--- config.mk ---
export PLATFORM = asap7
export DESIGN_NAME = aibcr3_dcc_cal_ctrl
export DESIGN_NICKNAME = d
export VERILOG_FILES = /design/src/rtl/aibcr3_dcc_cal_ctrl.sv
export SDC_FILE = /design/constraint.sdc
export NUM_CORES = 1
export LEC_CHECK = 0
export BUFFER_PORTS_ARGS = -buffer_cell BUFx2_ASAP7_75t_R
export CAP_MARGIN = 30
export CORE_AREA = 1 1 12.4 12.6
export CORNER = BC
export CTS_CLUSTER_SIZE = 28
export DETAILED_ROUTE_END_ITERATION = 7
export DIE_AREA = 0 0 13.4 13.6
export GPL_ROUTABILITY_DRIVEN = 0
export SYNTH_ARGS = -nofsm -noshare
export SYNTH_HDL_FRONTEND = slang
export SYNTH_SLANG_ARGS = --single-unit
export TNS_END_PERCENT = 20
--- constraint.sdc ---
# times in ps, capacitances in fF
create_clock -name clk -period 335 [get_ports clk]
set_input_delay 16.75 -clock clk [delete_from_list [all_inputs] [get_ports clk]]
set_output_delay 16.75 -clock clk [all_outputs]
set_load 1 [all_outputs]
--- src/rtl/aibcr3_dcc_cal_ctrl.sv ---
// rtl/aibcr3_dcc_cal_ctrl.sv - DCC delay-line SAR calibration sequencer
//
// Purpose: drives the 11-bit delay code (coarse i_gray, fine f_gray) of the
// DCC macro, pulses launch/measure, samples the phase detector and runs an
// 11-step successive-approximation search, then holds the code and asserts
// dll_lock.
//
// Optional feature: define DCC_CAL_MAJ_EN to take three launch/measure/sample
// rounds per bit and decide by majority vote.
//
// Ports:
//   clk          controller clock
//   reset        synchronous, active-high reset
//   cal_start    one-cycle pulse, starts or restarts calibration
//   t_up/t_down  asynchronous phase-detector outputs
//   dll_reset_n  active-low reset to the DCC macro
//   dll_lock     code final, macro on locked path
//   launch       one-cycle launch pulse
//   measure      one-cycle measure pulse
//   i_gray       gray(code[10:8])
//   f_gray       gray(code[7:0])
//   cal_code     current binary code
//   cal_done     calibration complete (level)
//   cal_err      sticky: t_up and t_down both high at a sample
module aibcr3_dcc_cal_ctrl #(
  parameter int RST_CYC    = 8,
  parameter int SETTLE_CYC = 16,
  parameter int SAMPLE_CYC = 4
) (
  input  logic        clk,
  input  logic        reset,
  input  logic        cal_start,
  input  logic        t_up,
  input  logic        t_down,
  output logic        dll_reset_n,
  output logic        dll_lock,
  output logic        launch,
  output logic        measure,
  output logic [2:0]  i_gray,
  output logic [7:0]  f_gray,
  output logic [10:0] cal_code,
  output logic        cal_done,
  output logic        cal_err
);

  typedef enum logic [3:0] {
    S_IDLE, S_RST, S_SETTLE, S_LAUNCH, S_MEAS, S_SAMPLE, S_DECIDE, S_LOCK, S_DONE
  } state_t;

  localparam int CNT_MAX = (RST_CYC > SETTLE_CYC) ?
                           ((RST_CYC > SAMPLE_CYC) ? RST_CYC : SAMPLE_CYC) :
                           ((SETTLE_CYC > SAMPLE_CYC) ? SETTLE_CYC : SAMPLE_CYC);
  localparam int CNT_W = (CNT_MAX > 1) ? $clog2(CNT_MAX) : 1;
  typedef logic [CNT_W-1:0] cnt_t;

  localparam cnt_t RST_LAST    = cnt_t'(RST_CYC - 1);
  localparam cnt_t SETTLE_LAST = cnt_t'(SETTLE_CYC - 1);
  localparam cnt_t SAMPLE_LAST = cnt_t'(SAMPLE_CYC - 1);

  state_t      state_q, state_d;
  cnt_t        cnt_q, cnt_d;
  logic [10:0] code_q, code_d;
  logic [3:0]  idx_q, idx_d;
  logic        dec_q, dec_d;
  logic        err_q, err_d;
  logic        lock_q, lock_d;
  logic        done_q, done_d;
  logic        rstn_q, rstn_d;
  logic        launch_q, measure_q;
  logic [2:0]  i_gray_q;
  logic [7:0]  f_gray_q;
  logic        up_s1, up_s2, dn_s1, dn_s2;
`ifdef DCC_CAL_MAJ_EN
  logic [1:0]  rep_q, rep_d;
  logic [1:0]  votes_q, votes_d;
  logic [1:0]  votes_sum;
`endif

  always_comb begin
    state_d = state_q;
    cnt_d   = cnt_q;
    code_d  = code_q;
    idx_d   = idx_q;
    dec_d   = dec_q;
    err_d   = err_q;
    lock_d  = lock_q;
    done_d  = done_q;
    rstn_d  = rstn_q;
`ifdef DCC_CAL_MAJ_EN
    rep_d     = rep_q;
    votes_d   = votes_q;
    votes_sum = votes_q + {1'b0, up_s2};
`endif
    case (state_q)
      S_IDLE: rstn_d = 1'b1;
      S_RST: begin
        if (cnt_q == RST_LAST) begin
          rstn_d  = 1'b1;
          code_d  = 11'h400;
          idx_d   = 4'd10;
          cnt_d   = '0;
          state_d = S_SETTLE;
        end else begin
          cnt_d = cnt_q + cnt_t'(1);
        end
      end
      S_SETTLE: begin
        if (cnt_q == SETTLE_LAST) begin
          cnt_d   = '0;
          state_d = S_LAUNCH;
        end else begin
          cnt_d = cnt_q + cnt_t'(1);
        end
      end
      S_LAUNCH: state_d = S_MEAS;
      S_MEAS: begin
        cnt_d   = '0;
        state_d = S_SAMPLE;
      end
      S_SAMPLE: begin
        if (cnt_q == SAMPLE_LAST) begin
          cnt_d = '0;
          // Both detector outputs high is a contradiction; flag it and treat
          // the sample as "too short" so the search still converges.
          if (up_s2 && dn_s2) err_d = 1'b1;
`ifdef DCC_CAL_MAJ_EN
          if (rep_q == 2'd2) begin
            dec_d   = (votes_sum >= 2'd2);
            rep_d   = '0;
            votes_d = '0;
            state_d = S_DECIDE;
          end else begin
            rep_d   = rep_q + 2'd1;
            votes_d = votes_sum;
            state_d = S_LAUNCH;
          end
`else
          dec_d   = up_s2;
          state_d = S_DECIDE;
`endif
        end else begin
          cnt_d = cnt_q + cnt_t'(1);
        end
      end
      S_DECIDE: begin
        if (!dec_q) code_d[idx_q] = 1'b0;
        if (idx_q != 4'd0) begin
          code_d[idx_q - 4'd1] = 1'b1;
          idx_d   = idx_q - 4'd1;
          state_d = S_SETTLE;
        end else begin
          state_d = S_LOCK;
        end
      end
      S_LOCK: begin
        lock_d  = 1'b1;
        done_d  = 1'b1;
        state_d = S_DONE;
      end
      S_DONE: ;
      default: state_d = S_IDLE;
    endcase

    // cal_start from any state (re)starts from a clean macro reset.
    if (cal_start) begin
      state_d = S_RST;
      cnt_d   = '0;
      code_d  = '0;
      idx_d   = 4'd10;
      dec_d   = 1'b0;
      err_d   = 1'b0;
      lock_d  = 1'b0;
      done_d  = 1'b0;
      rstn_d  = 1'b0;
`ifdef DCC_CAL_MAJ_EN
      rep_d   = '0;
      votes_d = '0;
`endif
    end
  end

  always_ff @(posedge clk) begin
    if (reset) begin
      state_q   <= S_IDLE;
      cnt_q     <= '0;
      code_q    <= '0;
      idx_q     <= 4'd10;
      dec_q     <= 1'b0;
      err_q     <= 1'b0;
      lock_q    <= 1'b0;
      done_q    <= 1'b0;
      rstn_q    <= 1'b0;
      launch_q  <= 1'b0;
      measure_q <= 1'b0;
      i_gray_q  <= '0;
      f_gray_q  <= '0;
      up_s1     <= 1'b0;
      up_s2     <= 1'b0;
      dn_s1     <= 1'b0;
      dn_s2     <= 1'b0;
`ifdef DCC_CAL_MAJ_EN
      rep_q     <= '0;
      votes_q   <= '0;
`endif
    end else begin
      state_q   <= state_d;
      cnt_q     <= cnt_d;
      code_q    <= code_d;
      idx_q     <= idx_d;
      dec_q     <= dec_d;
      err_q     <= err_d;
      lock_q    <= lock_d;
      done_q    <= done_d;
      rstn_q    <= rstn_d;
      // Pulses and gray code are registered from next-state values so they
      // line up exactly with the state/code they belong to.
      launch_q  <= (state_d == S_LAUNCH);
      measure_q <= (state_d == S_MEAS);
      i_gray_q  <= code_d[10:8] ^ (code_d[10:8] >> 1);
      f_gray_q  <= code_d[7:0] ^ (code_d[7:0] >> 1);
      up_s1     <= t_up;
      up_s2     <= up_s1;
      dn_s1     <= t_down;
      dn_s2     <= dn_s1;
`ifdef DCC_CAL_MAJ_EN
      rep_q     <= rep_d;
      votes_q   <= votes_d;
`endif
    end
  end

  assign dll_reset_n = rstn_q;
  assign dll_lock    = lock_q;
  assign launch      = launch_q;
  assign measure     = measure_q;
  assign i_gray      = i_gray_q;
  assign f_gray      = f_gray_q;
  assign cal_code    = code_q;
  assign cal_done    = done_q;
  assign cal_err     = err_q;

endmodule

==> results of run 1 <==
## how the worst max path moves through the flow
stage / from / endpoint / slack, ps / depth (start not counted)
floorplan: state_q[0] / f_gray[3] / 107 / 8
detailed placement: state_q[2] / i_gray[1] / 86 / 6
global route: state_q[2] / i_gray[1] / 81 / 6
finish: state_q[2] / i_gray[1] / 87 / 6
CTS: state_q[2] / i_gray[1] / 89 / 6
global placement: state_q[2] / i_gray[1] / 88 / 6
## logic make-up after synthesis
| kind of cell | after synthesis | share of synthesized area, % |
|---|---|---|
| AOI/OAI and AO/OA | 38 | 13.5 |
| xor gates and xnor gates | 12 | 6.27 |
| buffers and inverters | 59 | 11.0 |
| DFF | 42 | 39.0 |
| and+or+nand+nor | 102 | 30.2 |
## synthesized netlist by cell type (2+ instances only)
library cell,instances
DFFHQNx1,42
INVx1,38
AND2x2,24
NOR2x1,20
AND3x1,17
BUFx2,14
OA21x2,12
NAND2x1,9
OR3x1,8
OR4x1,8
AO21x1,7
AND4x1,5
AO32x1,5
XNOR2x2,5
XOR2x2,4
AOI21x1,3
OA211x2,3
AND5x1,2
BUFx4f,2
BUFx6f,2
OA33x2,2
OAI21x1,2
OR5x1,2
XOR2x1,2
## power groups by stage
stage / sequential, mW / clock (mW) / combinational, mW
after CTS: 0.191 / 0.110 / 0.0156
after detailed placement: 0.199 / 0 / 0.0136
after global routing: 0.191 / 0.114 / 0.0163
after global placement: 0.199 / 0 / 0.0134
after floorplan: 0.197 / 0 / 0.0137
final: 0.191 / 0.107 / 0.0154
## area by class of cell
class                      instances  area [sq um]  area share, %
tap                               84          2.45           6.83
sequential                        42          12.2           34.2
clock inverter                     1        0.0729          0.203
timing repair buffer              40          2.92           8.14
clock buffer                       7         0.656           1.83
inverter                          40          1.81           5.04
multi-input combinational        152          15.7           43.8
## worst reg2reg max path: cells and delay by family, from the launching register on
kind	cells	stage delay [ps]
AOI/OAI and AO/OA	1	21
buffers and inverters	1	29
DFF	1	60
and+or+nand+nor	3	107
xor gates and xnor gates	1	25
## routing by layer
metal	track usage [%]	up-vias	routed length [um]
M5	1.00	0	14
M1	-	881	-
M7	0	-	0
M4	1.65	20	52
M2	9.44	1085	251
M3	7.86	108	263
M6	0	0	0
## registers in the layout, indices dropped and copies added, names as in the netlist
register,cells
dec_q,1
up_s2,1
cal_err,1
cal_code,11
state_q,4
launch,1
dn_s2,1
dn_s1,1
cnt_q,4
up_s1,1
dll_reset_n,1
f_gray,7
i_gray,2
idx_q,4
cal_done,1
measure,1
## stage by stage
stage               area, sq um  setup WS (ps)  std cells  total power, mW
floorplan                  31.4            107        253            0.211
global placement           34.5           87.9        350            0.212
detailed placement         34.5           85.5        350            0.212
CTS                        35.8           89.2        366            0.317
global route               35.8           80.9        366            0.321
finish                     35.8           87.4        366            0.314
==> impl.org, run 1 <==
** Synth
- Per-instance average area after synthesis :: roughly 0.12 sq um
- Area of the mapped netlist :: 31.4 sq um
- Ranked by total cell area, the synthesized netlist is headed by DFFHQNx1, AND2x2, NOR2x1, INVx1, AND3x1.
- Summed over its instances, the top area cell type makes up 39.0% of the synthesized netlist area.
- Share of async-settable or async-resettable flops after synthesis :: 0%
- Post-synthesis sequential element count :: 42
- Counting distinct cell types in the post-synthesis netlist gives 39.
- Net count after synthesis :: between 200 and 300
- Yosys Warn Count :: 1
- Most instantiated flip-flop cell in the synthesis netlist :: DFFHQNx1
- Number of instances in the synthesized netlist :: 253
- Summing the sequential cell areas from Yosys gives 39.0% of the chip area.
- The largest total area in the synthesized netlist belongs to DFFHQNx1.

** Setup path
- Critical path startpoint category :: flop
- Slowest cell delay on critical path :: 60 ps
- Worst path bufs/invs :: 1
- Reg2reg path depth :: 6
- Critical Path AT :: around 280 ps
- Grouping stages by cell kind, the critical path spends the most delay in simple AND/OR/NAND/NOR gates.
- Register-to-register path setup slack :: 87 ps
- The worst register-to-register path begins at state_q[2].
- Crit path max fanout :: 14
- CP max-delay cell :: DFFHQNx1
- STA classifies the critical path endpoint as a flop.
- The endpoint identified for the worst register-to-register timing path is i_gray[1].
- Crit path kind :: reg -> reg
- The signal on the critical path passes through INVx1 -> AND4x1 -> AND5x1 -> OA21x2 -> XOR2x2 -> AND2x2.
- Required time of the critical path :: 370 ps

** Floorplanning
- Standard-cell row count :: 42
- I/O pin count :: 33
- The die is between 10 and 15 um wide.
- Total core area :: 129 sq um
- From bottom edge to top edge, the die measures 13.6 um.
- For this configuration, the core starts out at a cell density of about a quarter.
- The die covers 182 sq um.

** Worst hold path
- The min-delay analysis places its worst path in the category in -> reg.
- Worst Hold End :: state_q[0]
- Counting instances, the worst hold path has a depth of 4.
- Hold path start :: cal_start

** Flow run
- Count of maximum capacitance violations :: 0

** STA
- At the pin with the least slew margin, the transition time is 113 ps.
- In this run the tightest slew margin relative to its limit is 64.6%.
- Setup total negative slack on the finished layout was measured at 0 ps.
- The number of pins exceeding their max-slew limit in the final report came to 0.
- Setup violations remaining at the end of the flow were counted as 0.
- Max Clock Skew :: 2.46 ps
- Final Critical Period :: 248 ps
- Hold timing on the final database bottoms out at a slack of 7.81 ps.
- Achievable Freq :: 4.04 GHz
- The worst path uses approximately three quarters of the clock period.
- Setup repair after global routing missed its margin :: false
- The number of hold violations in the final report is 0.

** Global routing
- Entering global routing, the biggest net connects 23 pins.
- Global routing usage summed across all routing layers :: 4.10%
- Vias in the first global route :: 2,106
- For this run the aggregate overflow at the end of global routing stands at 0.
- The first global-routing pass estimated 966 um of wire.

** Power
- The internal power of the cells totals ~0.24 mW.
- The clock network burns 34.2% of the power.
- Peak VDD IR :: 0.00182 V
- Summed over all nets, the switching power comes to 0.0725 mW.
- Sequential cells burn between 60% and 70% of the power.
- For this design the ratio of total power to cell area is 8760 mW/mm^2.
- Summed over all cells, the static leakage comes to about 22 nW.
- Switching Fraction :: 23.1%
- Part of the power in combinational logic :: 4.9%

** CTS
- Clock-pin transition on the worst setup and hold timing paths :: 18 ps
- Clock tree from TritonCTS :: built
- Clock Sink Count :: 42
- Post-CTS Hold Buffers :: 8
- Number of buffers between clock root and the deepest sink :: 2
- Number of post-CTS setup repair buffers :: 0
- The number of gates resized after CTS was 0.
- The H-tree was split into 2 levels.
- Root buffer selected by CTS :: BUFx4
- Number of buffers inserted during clock tree synthesis :: 5
- The clock reaches the later pin of the worst-skew pair after 42 ps.

** Drt
- Dividing the detail-routed wire length by the instance count gives roughly 1.6 um.
- DRC :: 0
- Aggregate routed wire length :: 581 um
- Vias post-DR :: 2,094
- The count of nets left with antenna violations once routing finished came out at 0.
- In the routed layout, each cell is associated on average with a via count of 5.72.
- Iteration-0 DRC count of the detailed router :: 26
- The first TritonRoute pass finished after 4 iterations.

** Cells and area
- Measured on the finished design, the core utilization comes to 27.9%.
- Filler Cell Count :: 627
- In the layout the commonest cells are DFFHQNx1, BUFx2, INVx1.
- Relative to the synthesized area, the layout overhead comes to 14.2%.
- The final layout contains 286 nets.
- The post-route netlist has 37.9% of its cells at a drive strength greater than 1.
- Antenna diode count :: 0

** Placed design
- During placement, the flow inserted port buffers numbering 32.
- The HPWL after detailed placement is 421 um.

** Run status
- The run finished with clean final reports.
Note: power is estimated with default switching activity, not from simulation.
==> inputs of run 2 (changes only) <==
==> constraint.sdc (replaced) <==
# times in ps, capacitances in fF
create_clock -name clk -period 220 [get_ports clk]
set_input_delay 11 -clock clk [delete_from_list [all_inputs] [get_ports clk]]
set_output_delay 11 -clock clk [all_outputs]
set_load 1 [all_outputs]
==> impl.org, run 2 (same netlist as run 1, synthesis figures left out) <==
** CTS
- The maximum buffer depth of the clock tree was 2 (unchanged).
- Root buffer selected by CTS :: BUFx4 (unchanged)
- Worst-Skew Late Latency :: 42 ps (about the same)
- The total of hold buffers inserted after clock tree synthesis was 8 (unchanged).
- Number of post-CTS setup repair buffers :: 0 (unchanged)
- Clock-pin transition on the worst setup and hold timing paths :: 18 ps (about the same)
- Post-cts sizing count :: 0 (unchanged)
- Number of buffers inserted during clock tree synthesis :: 5 (unchanged)
- Htree depth :: 2 (unchanged)
- Clock tree from TritonCTS :: built (unchanged)
- The number of sinks handled by clock tree synthesis was 42 (unchanged).

** Drt
- Wire length on M4 :: 42 um (was 52 um)
- Detailed-route vias per instance :: 5.75 (was 5.72)
- The total M3 wirelength after detailed routing came to 268 um (was 263 um).
- Post-route M2 wirelength :: 263 um (was 251 um)
- Post-route antenna net violation count :: 0 (unchanged)
- The vias after detailed routing was 2,201 (was 2,094).
- The total iterations of the first detailed-routing run was 3 (was 4).
- DR WL/cell :: 1.55 um (was 1.59 um)
- The first-iteration detailed-routing DRC count was 44 (was 26).
- Aggregate routed wire length :: 593 um (was 581 um)
- DRC :: 0 (unchanged)

** Cells and area
- Multi-input gate area :: 15.7 sq um (unchanged)
- Layout overhead on the synthesized area :: 20.0% (was 14.2%)
- Most common cell after layout, fill and taps aside :: DFFHQNx1
- The final net count was 303 (was 286).
- The ratio of cells with drive above 1 in the final layout came to 41.5% (was 37.9%).
- The sequential standard cell area is 12.2 sq um (unchanged).
- Flip-flop count of the largest register after layout :: 11 (unchanged)
- Antenna diode count :: 0 (unchanged)
- Post-Layout Inst Area :: 37.7 sq um (was 35.8 sq um)
- Filler Cell Count :: 578 (was 627)
- Commonest cells after routing, fill and taps aside: DFFHQNx1, BUFx2, INVx1 (unchanged).

** Setup path
- The arrival time of data at the critical path endpoint is 245 ps (was 283 ps).
- Endpoint class of the critical path :: flop (unchanged)
- Crit path max fanout :: 14 (unchanged)
- FF-to-FF Start :: state_q[0] (was state_q[2])
- The critical path class was reg -> reg (unchanged).
- Critical path startpoint category :: flop (unchanged)
- The launching instance or port of the critical path was state_q[0] (was state_q[2]).
- Required time of the critical path :: 256 ps (was 370 ps)

** STA
- The number of pins exceeding their max-slew limit in the final report is 0 (unchanged).
- Setup repair after global routing missed its margin :: false (unchanged)
- Total negative slack :: 0 ps (unchanged)
- Worst setup slack after layout :: 10.9 ps (was 87.4 ps)
- Worst slew slack as a fraction of its limit :: 79.5% (was 64.6%)
- The final setup skew was 2.40 ps (was 2.46 ps).
- The highest attainable clock frequency came to 4.78 GHz (was 4.04 GHz).
- The slew at the pin closest to its max-slew limit is 65.7 ps (was 113 ps).
- The final worst-path cycle share is 95.1% (was 73.9%).
- Final Critical Period :: 209 ps (was 248 ps)
- The number of hold violations in the final report was 0 (unchanged).
- The number of failing setup endpoints in the final timing report came to 0 (unchanged).

** Global routing
- The number of global-route vias before repair came to 2,096 (was 2,106).
- Global route overflow :: 0 (unchanged)
- Global routing usage summed across all routing layers :: 4.12% (was 4.10%)
- The global-route wire length before repair came to 968 um (was 966 um).
- The pin count of the biggest net entering global routing was 15 (was 23).

** Placed design
- Estimated wirelength of the detail-placed design :: 455 um (was 421 um)
- The post-placement worst setup slack is 7.69 ps (was 85.5 ps).
- The number of input and output port buffers inserted is 32 (unchanged).
- The area of placed instances was 36.1 sq um (was 34.5 sq um).

** Floorplanning
- DIE AREA :: 182 sq um (unchanged)
- The starting density of the core came to 24.4% (unchanged).
- I/O pin count :: 33 (unchanged)
- Total core area :: 129 sq um (unchanged)
- Horiz. Die Dim :: 13.4 um (unchanged)
- Standard-cell row count :: 42 (unchanged)
- Height of the chip :: 13.6 um (unchanged)

** Worst hold path
- Hold path start :: cal_start (unchanged)
- Hold/Removal Path Class :: in -> reg (unchanged)

** Power
- The maximum VDD drop came to 0.00352 V (was 0.00182 V).
- The reported leakage power was 24.9 nW (was 22.2 nW).
- The cell area power density was 13,600 mW/mm^2 (was 8760 mW/mm^2).
- The total power is 0.512 mW (was 0.314 mW).

** Flow run
- Count of maximum capacitance violations :: 0 (unchanged)

** Run status
- Status: completed (unchanged).
run 2: cell types whose count changed in the layout (fill, tap and decap cells not counted), sizes merged:
| cell | delta |
|---|---|
| BUF | +18 |
| INV | -1 |
run 2: routing by layer:
| metal | share of wire [%] | GRT usage, % | vias to the layer above |
|---|---|---|---|
| M1 | - | - | 915 |
| M2 | 44 | 9.64 | 1173 |
| M3 | 45 | 7.77 | 88 |
| M4 | 7.1 | 1.47 | 25 |
| M5 | 3.2 | 1.19 | 0 |
| M6 | 0 | 0 | 0 |
| M7 | 0 | 0 | - |
run 2: worst max-delay path, cell delays in order, from the launching register on:
cell,delay (ps)
DFFHQNx1,48
BUFx3,21
AND4x1,25
BUFx6f,17
AND5x1,31
OA21x2,20
XOR2x2,24
AND2x2,14
run 2: worst paths after layout:
check | depth (start not counted) | endpoint | slack (ps)
worst max-delay path | 7 | i_gray[1] | 11
worst min-delay path | 4 | state_q[0] | 2
worst min register to register | 1 | dn_s2 | 33
worst max register to register | 7 | i_gray[1] | 11
run 2: per-stage QoR:
stage	std cells	util (%)	hold WS, ps
after global routing	383	29.3	2.10
after floorplan	253	-	13.2
after CTS	383	29.3	1.30
after detailed placement	367	28.1	24.9
final	383	29.3	1.97
after global placement	367	28.1	24.8
run 2: cell type report:
type | instances | area share, %
repair buffers | 57 | 12.0
well taps | 84 | 6.50
flip-flops and latches | 42 | 32.5
clock buffers | 8 | 2.48
multi-input cells | 152 | 41.7
inverters | 40 | 4.84
run 2: where the power goes:
group,switching (mW),internal [mW]
Clock,0.0937,0.102
Combinational,0.0146,0.0119
Sequential,0.00150,0.288
Total,0.110,0.402
==> inputs of run 3 (changes only) <==
--- a/config.mk
+++ b/config.mk
@@ -7,12 +7,13 @@
 export LEC_CHECK = 0
 export BUFFER_PORTS_ARGS = -buffer_cell BUFx2_ASAP7_75t_R
 export CAP_MARGIN = 30
-export CORE_AREA = 1 1 12.4 12.6
+export CORE_AREA = 1 1 13.7 11.4
 export CORNER = BC
 export CTS_CLUSTER_SIZE = 28
 export DETAILED_ROUTE_END_ITERATION = 7
-export DIE_AREA = 0 0 13.4 13.6
+export DIE_AREA = 0 0 14.7 12.4
 export GPL_ROUTABILITY_DRIVEN = 0
+export SKIP_CTS_REPAIR_TIMING = 1
 export SYNTH_ARGS = -nofsm -noshare
 export SYNTH_HDL_FRONTEND = slang
 export SYNTH_SLANG_ARGS = --single-unit
==> impl.org, run 3 (same netlist as run 1, synthesis figures left out) <==
** Global routing
- Vias in the first global route :: 1,999 (was 2,096)
- Global routing usage summed across all routing layers :: 4.04% (was 4.12%)
- The remaining global-route overflow is 0 (unchanged).
- The pin count of the biggest net entering global routing came to 16 (was 15).
- First-pass GRT wire length :: 954 um (was 968 um)

** Power
- Static power due to leakage :: 24.8 nW (was 24.9 nW)
- Part of the power in combinational logic :: 4.9% (was 5.2%)
- Power per cell area :: 14,400 mW/mm^2 (was 13,600 mW/mm^2)
- Internal power summed over all cells :: 0.423 mW (was 0.402 mW)
- The sequential power share came to 53.9% (was 56.6%).
- Total net switching power :: 0.115 mW (was 0.110 mW)
- Relative contribution of the clock network to total power :: 41.2% (was 38.2%)
- The switching power share of the total came to 21.3% (was 21.5%).
- Peak VDD IR :: 0.00559 V (was 0.00352 V)

** Placed design
- The post-placement worst setup slack is 6.10 ps (was 7.69 ps).
- The area of placed instances came to 35.8 sq um (was 36.1 sq um).
- The number of input and output port buffers inserted came to 32 (unchanged).
- The post-detailed-placement half-perimeter wirelength was 457 um (was 455 um).

** Floorplanning
- Horiz. Die Dim :: 14.7 um (was 13.4 um)
- The I/O pin count was 33 (unchanged).
- The row count came to 38 (was 42).
- The full die area came to 182 sq um (about the same).
- The starting density of the core came to 24.2% (was 24.4%).
- Height of the chip :: 12.4 um (was 13.6 um)
- The placeable core region was 130 sq um (was 129 sq um).

** Run status
- Status :: completed (unchanged)

** Drt
- The average wire per standard cell was 1.60 um (was 1.55 um).
- The total iterations of the first detailed-routing run came to 4 (was 3).
- Detailed-route vias per instance :: 5.91 (was 5.75)
- Post-route antenna net violation count :: 0 (unchanged)
- The first-iteration detailed-routing DRC count was 62 (was 44).
- The M2 wire length was 276 um (was 263 um).
- Vias post-DR :: 2,209 (was 2,201)
- The total routed wirelength is 597 um (was 593 um).
- The total M3 wirelength after detailed routing is 241 um (was 268 um).
- The length of routed M4 wiring was 63 um (was 42 um).
- The remaining routing DRC violations came to 0 (unchanged).

** CTS
- Htree depth :: 2 (unchanged)
- The TritonCTS buffer count is 5 (unchanged).
- The TritonCTS clock tree is built (unchanged).
- Number of buffers between clock root and the deepest sink :: 2 (unchanged)
- Clock-pin transition on the worst setup and hold timing paths :: 18 ps (about the same)
- Clock Sink Count :: 42 (unchanged)
- The library cell used as clock root buffer is BUFx4 (unchanged).
- Worst-Skew Late Latency :: 42 ps (about the same)

** Setup path
- CP Cell Sequence: BUFx3 -> AND4x1 -> BUFx6f -> AND5x1 -> OA21x2 -> XOR2x2 -> AND2x2 (unchanged).
- Critical path startpoint category :: flop (unchanged)
- CP max-delay cell :: DFFHQNx1 (unchanged)
- The critical path endpoint category is a flop (unchanged).
- Crit path max fanout :: 14 (unchanged)
- Slowest cell delay on critical path :: 48 ps (about the same)
- Critical Path AT :: 246 ps (was 245 ps)
- The critical path class was reg -> reg (unchanged).
- The required arrival time at the worst endpoint was 256 ps (about the same).

** STA
- Setup repair after global routing missed its margin :: false (unchanged)
- Final Critical Period :: 210 ps (was 209 ps)
- The worst-case setup margin in the final layout was 10.1 ps (was 10.9 ps).
- Setup Viol. Count Final :: 0 (unchanged)
- The final worst-path cycle share is 95.4% (was 95.1%).
- Total negative slack :: 0 ps (unchanged)
- Pins over their slew limit :: 0 (unchanged)
- The worst slew margin relative to its limit is 76.1% (was 79.5%).
- The slew at the pin closest to its max-slew limit was 76.3 ps (was 65.7 ps).
- The worst hold-check slack is 2.36 ps (was 1.97 ps).
- The highest attainable clock frequency is 4.77 GHz (was 4.78 GHz).
- The number of hold violations in the final report is 0 (unchanged).
- Max Clock Skew :: 2.39 ps (was 2.40 ps)

** Cells and area
- The signed area change from the synthesized netlist to the final layout came to 19.3% (was 20.0%).
- The final net count is 302 (was 303).
- Antenna diode count :: 0 (unchanged)
- Most common cell after layout, fill and taps aside :: DFFHQNx1 (unchanged)
- Flip-flop count of the largest register after layout :: 11 (unchanged)
- Post-Layout Inst Area :: 37.4 sq um (was 37.7 sq um)
- The ratio of cells with drive above 1 in the final layout was 41.3% (was 41.5%).
- Commonest cells after routing, fill and taps aside: DFFHQNx1, BUFx2, INVx1 (unchanged).

** Flow run
- The max-cap violation count is 0 (unchanged).

** Worst hold path
- The type of the most critical hold path was in -> reg (unchanged).
[run 3: power groups by stage]
| stage | logic [mW] | registers, mW | clock network (mW) |
|---|---|---|---|
| 4_1_cts | 0.0236 | 0.290 | 0.225 |
| 6_report | 0.0264 | 0.290 | 0.222 |
| 2_1_floorplan | 0.0208 | 0.300 | 0 |
| 5_1_grt | 0.0278 | 0.289 | 0.235 |
| 3_3_place_gp | 0.0234 | 0.301 | 0 |
| 3_5_place_dp | 0.0236 | 0.301 | 0 |
[run 3: final timing paths]
check             start         end  slack, ps  cells after the start
max          state_q[0]   i_gray[1]         10                      7
min reg2reg       dn_s1       dn_s2         33                      1
min           cal_start  state_q[0]          2                      4
max reg2reg  state_q[0]   i_gray[1]         10                      7
[run 3: metal layers]
metal	track usage, %	part of all wire [%]	vias up
M7	0	0	-
M6	0	0	0
M5	0.907	2.5	0
M4	1.56	11	19
M3	6.70	40	129
M2	10.7	46	1148
M1	-	-	913
[run 3: final cells by class]
cell class              count  area [sq um]
multi-input cells         152          15.7
clock inverters             1        0.0729
inverters                  40          1.82
fillers                   584          92.2
flip-flops and latches     42          12.2
repair buffers             56          4.37
well taps                  76          2.22
clock buffers               7          1.02
[run 3: worst max-delay path: cells and delay by family, from the launching register on]
kind	cells	cell delay (ps)
and+or+nand+nor	3	70
DFF	1	48
buffers and inverters	2	39
xor gates and xnor gates	1	25
AOI/OAI and AO/OA	1	21
[run 3: per-stage QoR]
stage | utilization, % | cells | total power [mW]
global placement | 27.6 | 358 | 0.324
detailed placement | 27.6 | 358 | 0.325
finish | 28.9 | 374 | 0.538
CTS | 28.4 | 366 | 0.538
global route | 28.9 | 374 | 0.552
floorplan | - | 253 | 0.321
